## src/rtl/gpio_input_port.sv

```systemverilog
// gpio_input_port
//   Memory-mapped single-pin GPIO input peripheral. Synchronises an external
//   pin, optionally debounces it, latches rising/falling edges into sticky
//   write-1-to-clear status flags and raises a level interrupt for enabled
//   flags.
//
//   Register map (full 32-bit address compare, anything else reads 0):
//     BASE_ADDR+0  DATA    RO  {30'b0, sync1, level}
//     BASE_ADDR+4  STATUS  W1C {30'b0, fall, rise}
//     BASE_ADDR+8  CTRL    RW  {30'b0, fall_ie, rise_ie}
//
//   Build option: define GPIO_IN_DEBOUNCE_EN to insert the debounce counter
//   (DEBOUNCE_CYCLES / CNT_W take effect). Without it, level follows the
//   synchronised pin every cycle.
//
//   Ports:
//     CLK     clock
//     reset   asynchronous, active-high reset
//     WE      write enable from memory stage
//     A       memory-mapped address
//     WD      write data
//     pin_in  asynchronous external pin
//     RD      registered read data (1-cycle latency)
//     irq     level interrupt, active-high, decoded from registers only
module gpio_input_port #(
   parameter logic [31:0] BASE_ADDR       = 32'h8000_0010,
   parameter int unsigned DEBOUNCE_CYCLES = 4,
   parameter int unsigned CNT_W           = 16
) (
   input  logic        CLK,
   input  logic        reset,
   input  logic        WE,
   input  logic [31:0] A,
   input  logic [31:0] WD,
   input  logic        pin_in,
   output logic [31:0] RD,
   output logic        irq
);

   localparam logic [31:0] ADDR_DATA   = BASE_ADDR;
   localparam logic [31:0] ADDR_STATUS = BASE_ADDR + 32'd4;
   localparam logic [31:0] ADDR_CTRL   = BASE_ADDR + 32'd8;

   // Reject configurations the debounce counter cannot represent.
   if (DEBOUNCE_CYCLES < 1 || CNT_W < 1 ||
       (CNT_W < 32 && (64'(DEBOUNCE_CYCLES - 1) >> CNT_W) != 64'd0)) begin : g_param_check
      $error("gpio_input_port: DEBOUNCE_CYCLES must be >= 1 and DEBOUNCE_CYCLES-1 must fit in CNT_W bits");
   end

   logic        sync0;
   logic        sync1;
   logic        level;
   logic        level_nxt;
   logic        rise;
   logic        fall;
   logic        rise_ie;
   logic        fall_ie;
   logic        rise_set;
   logic        fall_set;
   logic        sel_data;
   logic        sel_status;
   logic        sel_ctrl;
   logic        wr_status;
   logic        wr_ctrl;
   logic [31:0] rd_nxt;

   // Only WD[1:0] carry register content.
   logic        unused_wd_hi;
   assign unused_wd_hi = ^WD[31:2];

   // ------------------------------------------------------------------
   // Two-flop synchroniser; sync1 is the only pin-derived signal used.
   // ------------------------------------------------------------------
   always_ff @(posedge CLK or posedge reset) begin
      if (reset) begin
         sync0 <= 1'b0;
         sync1 <= 1'b0;
      end else begin
         sync0 <= pin_in;
         sync1 <= sync0;
      end
   end

   // ------------------------------------------------------------------
   // Accepted level: debounced or straight from the synchroniser.
   // ------------------------------------------------------------------
`ifdef GPIO_IN_DEBOUNCE_EN
   localparam logic [CNT_W-1:0] CNT_LAST = CNT_W'(DEBOUNCE_CYCLES - 1);

   logic [CNT_W-1:0] cnt;
   logic [CNT_W-1:0] cnt_nxt;

   // A sample that returns to the current level restarts the count, so only
   // DEBOUNCE_CYCLES consecutive differing samples change the level.
   always_comb begin
      level_nxt = level;
      cnt_nxt   = cnt;
      if (sync1 == level) begin
         cnt_nxt = '0;
      end else if (cnt == CNT_LAST) begin
         level_nxt = sync1;
         cnt_nxt   = '0;
      end else begin
         cnt_nxt = cnt + 1'b1;
      end
   end

   always_ff @(posedge CLK or posedge reset) begin
      if (reset) begin
         cnt <= '0;
      end else begin
         cnt <= cnt_nxt;
      end
   end
`else
   assign level_nxt = sync1;
`endif

   // Edge detection on the level transition itself, so the flag sets on the
   // same edge the level changes.
   assign rise_set = level_nxt & ~level;
   assign fall_set = ~level_nxt & level;

   // ------------------------------------------------------------------
   // Bus decode and read mux (pre-write register values).
   // ------------------------------------------------------------------
   assign sel_data   = (A == ADDR_DATA);
   assign sel_status = (A == ADDR_STATUS);
   assign sel_ctrl   = (A == ADDR_CTRL);
   assign wr_status  = WE & sel_status;
   assign wr_ctrl    = WE & sel_ctrl;

   always_comb begin
      rd_nxt = '0;
      if (sel_data) begin
         rd_nxt[1:0] = {sync1, level};
      end else if (sel_status) begin
         rd_nxt[1:0] = {fall, rise};
      end else if (sel_ctrl) begin
         rd_nxt[1:0] = {fall_ie, rise_ie};
      end
   end

   // ------------------------------------------------------------------
   // Level, sticky flags, control and registered read data.
   // ------------------------------------------------------------------
   always_ff @(posedge CLK or posedge reset) begin
      if (reset) begin
         level   <= 1'b0;
         rise    <= 1'b0;
         fall    <= 1'b0;
         rise_ie <= 1'b0;
         fall_ie <= 1'b0;
         RD      <= '0;
      end else begin
         level <= level_nxt;
         // A new edge on the same cycle as a W1C keeps the flag set.
         rise  <= rise_set | (rise & ~(wr_status & WD[0]));
         fall  <= fall_set | (fall & ~(wr_status & WD[1]));
         if (wr_ctrl) begin
            rise_ie <= WD[0];
            fall_ie <= WD[1];
         end
         RD <= rd_nxt;
      end
   end

   // Decoded from flops only, so it cannot glitch.
   assign irq = (rise & rise_ie) | (fall & fall_ie);

endmodule

```

## config.mk

```make
export PLATFORM = ihp-sg13g2
export DESIGN_NAME = gpio_input_port
export DESIGN_NICKNAME = d
export VERILOG_FILES = /design/src/rtl/gpio_input_port.sv
export SDC_FILE = /design/constraint.sdc
export NUM_CORES = 1
export LEC_CHECK = 0
export ABC_AREA = 1
export BUFFER_PORTS_ARGS = -buffer_cell sg13g2_buf_1
export CAP_MARGIN = 5
export CORE_AREA = 18 18 81 84
export CTS_BUF_LIST = sg13g2_buf_4 sg13g2_buf_8
export DETAILED_ROUTE_END_ITERATION = 8
export DIE_AREA = 0 0 99 102
export PLACE_DENSITY = 0.75
export SYNTH_ARGS = -nofsm -noshare
export SYNTH_HDL_FRONTEND = slang
export SYNTH_SLANG_ARGS = --single-unit
```

## constraint.sdc

```tcl
create_clock -name CLK -period 1.49 [get_ports CLK]
set_clock_uncertainty 0.05 [all_clocks]
set_input_delay 0.2235 -clock CLK [delete_from_list [all_inputs] [get_ports CLK]]
set_output_delay 0.2235 -clock CLK [all_outputs]
set_load 0.02 [all_outputs]
```

After elaboration in Yosys (flattened, before gate mapping)
Index checks and enable logic that the tools add are counted.
{"block": "classes", "order_cmp": 0, "n_shift": 0, "mul": 0, "n_div": 0, "add_sub_neg": 0, "bitwise_logic": 17, "eq_ne": 3, "muxes": 3, "reduce_logical": 0}
{"cell": "$eq A32 B32 Y1 const B", "n": 3}
{"cell": "$and A1 B1 Y1", "n": 10}
{"cell": "$mux W2", "n": 3}
{"cell": "$not A1 Y1", "n": 4}
{"cell": "$or A1 B1 Y1", "n": 3}
{"block": "word_totals", "ram_bits": 0, "wordCells": 31, "out_inout_bits": 33, "latch_bits": 0, "input_bits": 68, "mem_bits_ro": 0, "mem_count": 0, "reg_bits": 9}

Depth between registers and ports, before layout
Gate-level depths: netlist of the first run.
{"block": "depth", "word_depth": 6, "depth_mapped": 8}

Worst setup path after synthesis of the first run
No wires, ideal clock.
{"block": "synth_timing", "path_kind": "input -> register", "start": "in A[17]", "end": "reg fall_ie", "arrival_ns": 0.808, "stages": 8, "path_buffers": 0, "slack_ns": 0.513, "required_time_ns": 1.320, "cell_sequence": "inv_2 -> nand2_2 -> nor2_2 -> nand3_1 -> nor3_2 -> nand3_1 -> nand2_1 -> nand2_1"}
{"block": "synth_via", "elab_chain_len": 2}
{"element": "from (decl)", "line": "33", "text": "input logic [31:0] A,"}
{"element": "$eq A32 B32 Y1", "line": "129", "text": "assign sel_ctrl = (A == ADDR_CTRL);"}
{"element": "$and A1 B1 Y1", "line": "131", "text": "assign wr_ctrl = WE & sel_ctrl;"}
{"element": "to (signal assigned)", "line": "162", "text": "fall_ie <= WD[1];"}
{"element": "to (decl)", "line": "57", "text": "logic fall_ie;"}
No other way between the ends.
A chain may end at the register's enable or synchronous reset.

Worst setup path after layout of the first run
{"block": "layout_timing", "start": "in A[9]", "end": "reg rise_ie"}
{"block": "layout_via", "elab_chain_len": 2}
{"element": "$eq A32 B32 Y1", "line": "129"}
{"element": "$and A1 B1 Y1", "line": "131"}
{"element": "to (signal assigned)", "line": "161", "text": "rise_ie <= WD[0];"}
{"element": "to (decl)", "line": "56", "text": "logic rise_ie;"}
No other way between the ends.

==> impl_metrics.tcl, run 1 <==
set metrics [dict create \
    grt_usage 0.04203 \
    grt_pass1_wl_mm 4.406 \
    rsz0062_at_grt "false" \
    core_mm2 0.004010 \
    cap_viol_max_count 0 \
    cts-root-buf "buf_4" \
    crit_type "in -> reg" \
    synth.distinct_cells 15 \
    drc 0 \
    ys_ff_latch 9 \
    cts.htree.levels 1 \
    synth_common_cells "buf_1, nand2_1, nor2_1, nand3_1, dfrbpq_1" \
    crit_path_end_kind "register" \
    ctsLongestPathBuffers 2 \
    vias 588 \
    die_h_um 102 \
    timing.fmax_mhz 1028 \
    slew_headroom 0.9137 \
    synth_area_mm2 0.001205 \
    clk_pin_slew_worst_paths_ps 40 \
    whs_ps 84.89 \
    cts-buffers-inserted 3 \
    wire_per_inst_um 20.53 \
    dieArea_mm2 0.01010 \
    drtAntennaViolNets 0 \
    fin_area_mm2 0.001544 \
    initial_core_util 0.3005 \
    yosysWarnings 1 \
    dieWidth_um 99 \
    syn2layout_area_growth_pct 28.16 \
    drive_gt1_frac 0.1164 \
    status "finished clean" \
    postSynthAreaPerCell_um2 11.81 \
    period_share 0.6525 \
    routed_wl_mm 2.997 \
    cts_resized 0 \
    grt_max_degree 9 \
    slew_viol_final 0 \
    worstSetupStartpointType "input port" \
    p_leak_uw 0.1509 \
    cts_setup_buffers 0 \
    nWellTaps 0 \
    gp_congestion 0.5014 \
    viasPerCell 4.027 \
    place_area_mm2 0.001495 \
    ys.flop_type "dfrbpq_1" \
    numPortBuffers 40 \
    power_density_mw_per_mm2 337.8 \
    clock-sinks 9 \
    diodes 0 \
    cts_hold_buffers 0 \
    yosysTopAreaCell "dfrbpq_1" \
    fin_crit_ps 972.3 \
    synth_cells 102 \
    drv_fanout 0 \
    hpwl_mm 2.761 \
    nets 215 \
    antenna_found_initial 0 \
    setup_violations 0 \
    crit_fanout 7 \
    fin_tns_setup_ps 0 \
    num_rows 17 \
    grt_pass1_vias 647 \
    worst_slew_pin_slew_ps 216.3 \
    yosysMostFrequentCell "buf_1" \
    cts_tree "done" \
    num_io_pins 101 \
    ys_top_cells_by_area "dfrbpq_1, buf_1, nand2_1" \
    worstSkewPairLatency_ps 160 \
    synth_top_cell_area_share 0.3660 \
    hold_path_class "in -> reg" \
    max-vdd-ir-drop_v 0.001941 \
    drt_iter0_drc 29 \
    yosysSeqAreaShare 0.3660 \
    crit_arrival_ps 970 \
    final_hold_viol_count 0 \
    grt_overflow_total 0 \
    cp.required_ps 1490 \
    first_pass_iters 4 \
]
-- through the flow --
stage | total power [uW] | util | cells | setup WS, ps
after floorplan | 382.4 | - | 131 | 512.8
after global placement | 393.5 | 0.3729 | 142 | 357.9
after detailed placement | 394.5 | 0.3729 | 142 | 348.5
after CTS | 521.8 | 0.3851 | 146 | 521.7
after global routing | 544.7 | 0.3851 | 146 | 393.8
final | 521.5 | 0.3851 | 146 | 517.7
-- logic make-up (layout without fill, tap and decap cells) --
| kind of cell | count (synthesis) | after routing | synth area share |
|---|---|---|---|
| flip-flops | 9 | 9 | 0.3660 |
| other | 1 | 30 | 0.006024 |
| AND/OR/NAND/NOR | 56 | 56 | 0.4127 |
| buffers and inverters | 36 | 51 | 0.2154 |
-- registers in the layout (all words and copies together) (netlist names) --
register	cells
RD	2
fall	1
fall_ie	1
level	1
level_nxt	1
rise	1
rise_ie	1
sync0	1
-- worst max-delay path, stage by stage --
cell and delay [ps]:
buf_1 70, inv_4 30, nand2_2 40, nor2_2 50
nand3_1 110, nor3_2 210, nand3_1 130, nand2_1 60
nand2_1 50
-- placed cells by master (no fill, tap or decap) --
cell type,n
buf_1,41
nand4_1,4
nand2_1,15
nand3_1,11
dfrbpq_1,9
inv_1,4
inv_2,2
inv_4,1
nand2_2,3
nor2_1,12
nor2_2,6
nand2b_1,2
tielo,30
buf_4,3
nor2b_1,1
nor3_2,2
-- cell type report --
class | count | area [um2]
fill | 297 | 2466
clock buffer | 3 | 43.55
tie | 30 | 217.7
multi-input combinational | 56 | 497.1
inverter | 6 | 41.73
sequential | 9 | 440.9
clock inverter | 1 | 5.443
timing repair buffer | 41 | 297.6
-- path summary, 6_finish.rpt --
check,endpoint,slack [ps],cells after the start,start
worst max-delay path,rise_ie,520,9,A[9]
worst min-delay path,sync0,80,1,pin_in
worst max register to register,RD[0],950,2,rise
worst min register to register,level_nxt,150,0,sync0
max in group asynchronous,fall_ie,900,3,reset
min in group asynchronous,sync0,210,2,reset
-- routing by layer --
| layer | part of all wire | track usage | wire [um] |
|---|---|---|---|
| Metal2 | 0.68 | 0.1180 | 2044 |
| Metal5 | 0 | 0 | 0 |
| Metal3 | 0.31 | 0.05648 | 929 |
| Metal4 | 0.0077 | 0 | 23 |
-- where the power goes --
group,switching (uW),internal (uW)
clock,50.6,75.6
sequential,1.29,320
combinational,52.4,21.8
(Power assumes the default switching activity.)
==> inputs of run 2 (changes only) <==
--- a/config.mk
+++ b/config.mk
@@ -8,11 +8,11 @@
 export ABC_AREA = 1
 export BUFFER_PORTS_ARGS = -buffer_cell sg13g2_buf_1
 export CAP_MARGIN = 5
-export CORE_AREA = 18 18 81 84
+export CORE_AREA = 18 18 82 85
 export CTS_BUF_LIST = sg13g2_buf_4 sg13g2_buf_8
 export DETAILED_ROUTE_END_ITERATION = 8
-export DIE_AREA = 0 0 99 102
-export PLACE_DENSITY = 0.75
+export DIE_AREA = 0 0 100 103
+export PLACE_DENSITY = 0.76
 export SYNTH_ARGS = -nofsm -noshare
 export SYNTH_HDL_FRONTEND = slang
 export SYNTH_SLANG_ARGS = --single-unit
==> constraint.sdc (replaced) <==
create_clock -name CLK -period 0.8 [get_ports CLK]
set_clock_uncertainty 0.05 [all_clocks]
set_input_delay 0.12 -clock CLK [delete_from_list [all_inputs] [get_ports CLK]]
set_output_delay 0.12 -clock CLK [all_outputs]
set_load 0.02 [all_outputs]
==> run 2 against run 1 <==
  * The flow now finishes with violations (negative setup slack)
  * Sequential share of layout area down 3.0 points
  * First-iteration DRC count increased by 86%
  * Critical path depth is the same
  * Cell count grew 4.8%
  * Wire length increased by 3.4%
  * Non-clock buffer count increased by 7
  * Via count rose by 5.1%
  * Count of clock-buffer cells in the layout stayed put
  * Clock power is 85% higher
  * Sequential cell count stayed put
  * Setup slack worse by 540 ps
==> impl_metrics.tcl, run 2 (same netlist as run 1, synthesis figures left out) <==
set metrics [dict create \
    routed_wl_mm 3.100 \
    switchingPower_uw 201.4 \
    antenna_found_initial 0 \
    max-vdd-ir-drop_v 0.004309 \
    drtAntennaViolNets 0 \
    grt_pass1_vias 704 \
    timing.fmax_mhz 1215 \
    drive_gt1_frac 0.2680 \
    cts.htree.levels 1 \
    status "complete, but fails checks" \
    num_io_pins 101 \
    crit_type "in -> reg" \
    initial_core_util 0.2959 \
    violations "negative setup slack" \
    final_common_cell "buf_1" \
    cts-root-buf "buf_4" \
    dieArea_mm2 0.01030 \
    clock-sinks 9 \
    nets 222 \
    period_share 1.029 \
    core_mm2 0.004072 \
    num_rows 17 \
    slew_headroom 0.9429 \
    cp_cell_sequence "buf_1, inv_2, nand2_2, nor2_2, nand3_1, nor3_2, buf_2, nand4_1, nand2_1" \
    drv_fanout 0 \
    numPortBuffers 40 \
    power.share.clock 0.234 \
    worstSetupStartpointType "input port" \
    swShare 0.2017 \
    final_hold_viol_count 0 \
    diodes 0 \
    p_seq_frac 0.599 \
    wire_per_inst_um 20.26 \
    first_pass_iters 4 \
    worstSkewPairLatency_ps 160 \
    slowest_delay_ps 170 \
    vias 618 \
    dp_cells 145 \
    cts_tree "done" \
    fin_crit_ps 823.2 \
    largest_reg_flops 2 \
    cp.required_ps 790 \
    crit_fanout 4 \
    layout_common_cells "buf_1, tielo, nor2_2, nand3_1, nand2_1" \
    crit_arrival_ps 820 \
    nWellTaps 0 \
    grt_usage 0.04155 \
    rsz0062_at_grt "true" \
    gp_congestion 0.5486 \
    setup_slack_ps -23.22 \
    fill_cells 279 \
    grt_pass1_wl_mm 4.636 \
    syn2layout_area_growth_pct 43.22 \
    p_int_uw 796.7 \
    die_h_um 103 \
    pre_cts_slack_ps -281.6 \
    ctsLongestPathBuffers 2 \
    fin_cells 153 \
    hold_path_class "in -> reg" \
    cts-buffers-inserted 3 \
    hpwl_mm 2.737 \
    grt_max_degree 9 \
    combinationalPowerShare 0.167 \
    crit_path_end_kind "register" \
    top_register "RD" \
    p_leak_uw 0.1501 \
    drt_iter0_drc 54 \
    dieWidth_um 100 \
    cap_viol_max_count 0 \
    setup_violations 3 \
    worst_path_max_delay_cell "nor3_2" \
    worst_slew_pin_slew_ps 143.2 \
    power_density_mw_per_mm2 578.5 \
    viasPerCell 4.039 \
    clk_pin_slew_worst_paths_ps 30 \
    grt_overflow_total 0 \
    drc 0 \
    slew_viol_final 0 \
]
[run 2: cell count changes in the layout (fill, tap and decap cells not counted)]
cell,delta
nor2b_2,+1
buf_2,+7
buf_8,+3
nor2_2,+8
inv_1,-1
dlygate4sd3_1,+1
inv_8,+1
buf_1,-4
nor2b_1,-1
nor2_1,-8
nand2_1,-4
nand2_2,+4
[run 2: final cells by class]
type,instances,area (um2),share of cell area
inverter,6,54.43,0.03155
tie,30,217.7,0.1262
timing repair buffer,48,419.1,0.2429
clock inverter,1,5.443,0.003155
clock buffer,3,43.55,0.02524
sequential,9,440.9,0.2555
multi-input combinational,56,544.3,0.3155
[run 2: power groups by stage]
stage | Clock [uW] | Sequential [uW] | Combinational [uW]
after floorplan | 0 | 603 | 110
after global placement | 0 | 604 | 134
after detailed placement | 0 | 604 | 135
after CTS | 239 | 598 | 144
after global routing | 257 | 598 | 183
final | 233 | 598 | 167
[run 2: repair_timing]
item	CTS	global route
hold endpoints to repair	1	0
setup buffers	3	0
resized for setup	9	16
pin swaps	6	9
setup endpoints to repair	5	7
hold buffers	1	0
[run 2: critical path, delay by kind of cell]
family | cells | cell delay [ps]
and+or+nand+nor | 6 | 480
buffers and inverters | 3 | 220
[run 2: worst paths after layout]
check                        start        end  slack, ps  cells after the start
min in group asynchronous    reset      sync0        110                      2
hold / removal               WD[0]    rise_ie        100                      3
setup reg to reg           rise_ie      RD[0]        280                      2
hold reg to reg              sync0  level_nxt        150                      0
max in group asynchronous    reset    rise_ie        400                      3
setup / recovery             A[16]    fall_ie        -20                      9
[run 2: stage by stage]
step	instance area, um2	hold WS (ps)	power (uW)	util	TNS [ps]
2_1_floorplan	1426	102.2	713.1	-	-190.3
3_3_place_gp	1530	137.1	737.4	0.3757	-1208
3_5_place_dp	1530	137.4	739.0	0.3757	-1367
4_1_cts	1649	87.39	981.1	0.4051	-36.35
5_1_grt	1725	114.0	1038	0.4238	-456.4
6_report	1725	95.91	998.2	0.4238	-58.22
[run 2: metal layers]
layer   share of wire  vias to the layer above  track usage  wire length (um)
Metal1              -                      370            -                 -
Metal2           0.56                      242       0.1018              1740
Metal3           0.43                        6      0.06740              1344
Metal4         0.0045                        0            0                14
Metal5              0                        -            0                 0
==> inputs of run 3 (changes only) <==
--- a/config.mk
+++ b/config.mk
@@ -8,11 +8,11 @@
 export ABC_AREA = 1
 export BUFFER_PORTS_ARGS = -buffer_cell sg13g2_buf_1
 export CAP_MARGIN = 5
-export CORE_AREA = 18 18 82 85
+export CORE_AREA = 18 18 81 84
 export CTS_BUF_LIST = sg13g2_buf_4 sg13g2_buf_8
 export DETAILED_ROUTE_END_ITERATION = 8
-export DIE_AREA = 0 0 100 103
-export PLACE_DENSITY = 0.76
+export DIE_AREA = 0 0 99 102
+export PLACE_DENSITY = 0.75
 export SYNTH_ARGS = -nofsm -noshare
 export SYNTH_HDL_FRONTEND = slang
 export SYNTH_SLANG_ARGS = --single-unit
==> constraint.sdc (replaced) <==
create_clock -name CLK -period 1 [get_ports CLK]
set_clock_uncertainty 0.05 [all_clocks]
set_input_delay 0.15 -clock CLK [delete_from_list [all_inputs] [get_ports CLK]]
set_output_delay 0.15 -clock CLK [all_outputs]
set_load 0.02 [all_outputs]
==> run 3 against run 2 <==
  * Setup slack gained 160 ps
  * The run now ends clean
  * Non-clock buffer count grew 1
  * Die area shrank 2.0%
  * Register-to-register slack gained 190 ps
  * Highest routed layer is now Metal3
  * Cell count grew 0.65%
==> impl_metrics.tcl, run 3 (same netlist as run 1, synthesis figures left out) <==
set metrics [dict create \
    max-vdd-ir-drop_v 0.007712 \
    viasPerCell 3.753 \
    top_register "RD" \
    slew_viol_final 0 \
    die_h_um 102 \
    fin_crit_ps 865.0 \
    place_area_mm2 0.001555 \
    numPortBuffers 40 \
    drv_fanout 0 \
    syn2layout_area_growth_pct 33.13 \
    slowest_delay_ps 100 \
    core_mm2 0.004010 \
    dieWidth_um 99 \
    drtAntennaViolNets 0 \
    cap_viol_max_count 0 \
    timing.fmax_mhz 1156 \
    first_pass_iters 4 \
    grt_pass1_wl_mm 4.420 \
    cts.htree.levels 1 \
    power_density_mw_per_mm2 486.9 \
    period_share 0.8650 \
    layout_common_cells "buf_1, tielo, nand2_1, nor2_1, nand3_1" \
    gp_congestion 0.5071 \
    cts_hold_buffers 0 \
    status "finished clean" \
    vias 578 \
    clk_pin_slew_worst_paths_ps 40 \
    drive_gt1_frac 0.1169 \
    hpwl_mm 2.802 \
    ctsLongestPathBuffers 2 \
    routed_wl_mm 3.016 \
    initial_core_util 0.3005 \
    slew_headroom 0.9154 \
    worst_path_max_delay_cell "nand3_1" \
    nWellTaps 0 \
    crit_path_end_kind "register" \
    grt_usage 0.04224 \
    cp.required_ps 990 \
    drt_iter0_drc 36 \
    hold_path_class "in -> reg" \
    largest_reg_flops 2 \
    cts-root-buf "buf_4" \
    fin_tns_setup_ps 0 \
    pre_cts_slack_ps -44.02 \
    cts_resized 0 \
    whs_ps 14.51 \
    fin_area_mm2 0.001604 \
    setup_slack_ps 135.0 \
    p_total_uw 780.9 \
    dieArea_mm2 0.01010 \
    cp_cell_sequence "buf_1, inv_4, nand2_2, nor2_2, nand3_1, buf_1, nor2_1, buf_1, nand3_1, nand3_1" \
    diodes 0 \
    nets 223 \
    antenna_found_initial 0 \
    rsz0062_at_grt "false" \
    setup_violations 0 \
    clock-sinks 9 \
    p_leak_uw 0.1459 \
    num_io_pins 101 \
    worstSkewPairLatency_ps 170 \
    grt_pass1_vias 647 \
    cts_tree "done" \
    num_rows 17 \
    wire_per_inst_um 19.58 \
    cts-buffers-inserted 3 \
    grt_overflow_total 0 \
    final_common_cell "buf_1" \
    crit_type "in -> reg" \
    worst_slew_pin_slew_ps 212.2 \
    final_hold_viol_count 0 \
    worstSetupStartpointType "input port" \
    drc 0 \
    grt_max_degree 9 \
    crit_arrival_ps 860 \
    cts_setup_buffers 0 \
    crit_fanout 3 \
]
==> run 3: per-layer routing <==
metal	vias to the layer above	wire length, um	global-route usage
Metal3	0	922	0.05500
Metal5	-	0	0
Metal1	374	-	-
Metal2	204	2094	0.1208
Metal4	0	0	0
==> run 3: stage by stage <==
| stage | utilization | instances |
|---|---|---|
| 2_1_floorplan | - | 131 |
| 3_3_place_gp | 0.3878 | 150 |
| 3_5_place_dp | 0.3878 | 150 |
| 6_report | 0.4000 | 154 |
| 5_1_grt | 0.4000 | 154 |
| 4_1_cts | 0.4000 | 154 |
==> run 3: area by class of cell <==
type / count / area, um2
Fill cell: 307 / 2406
Multi-Input combinational cell: 56 / 497.1
Sequential cell: 9 / 440.9
Timing Repair Buffer: 49 / 357.4
Tie cell: 30 / 217.7
Clock buffer: 3 / 43.55
Inverter: 6 / 41.73
Clock inverter: 1 / 5.443
==> run 3: path summary, 6_finish.rpt <==
| path | cells after the start | slack, ps | endpoint | startpoint |
|---|---|---|---|---|
| min reg2reg | 0 | 150 | level_nxt | sync0 |
| max | 10 | 140 | RD[0] | A[9] |
| min | 1 | 10 | sync0 | pin_in |
| max in group asynchronous | 3 | 490 | fall_ie | reset |
| min in group asynchronous | 2 | 130 | sync0 | reset |
| max reg2reg | 2 | 470 | RD[1] | level_nxt |
==> run 3: where the power goes <==
group,internal [uW],switching [uW],total (uW)
sequential,476,1.88,478
clock,113,79.4,192
combinational,32.8,77.7,111
==> run 3: critical path: cells and delay by family <==
family | cells | cell delay, ps
AND/OR/NAND/NOR | 6 | 410
buffers and inverters | 4 | 290
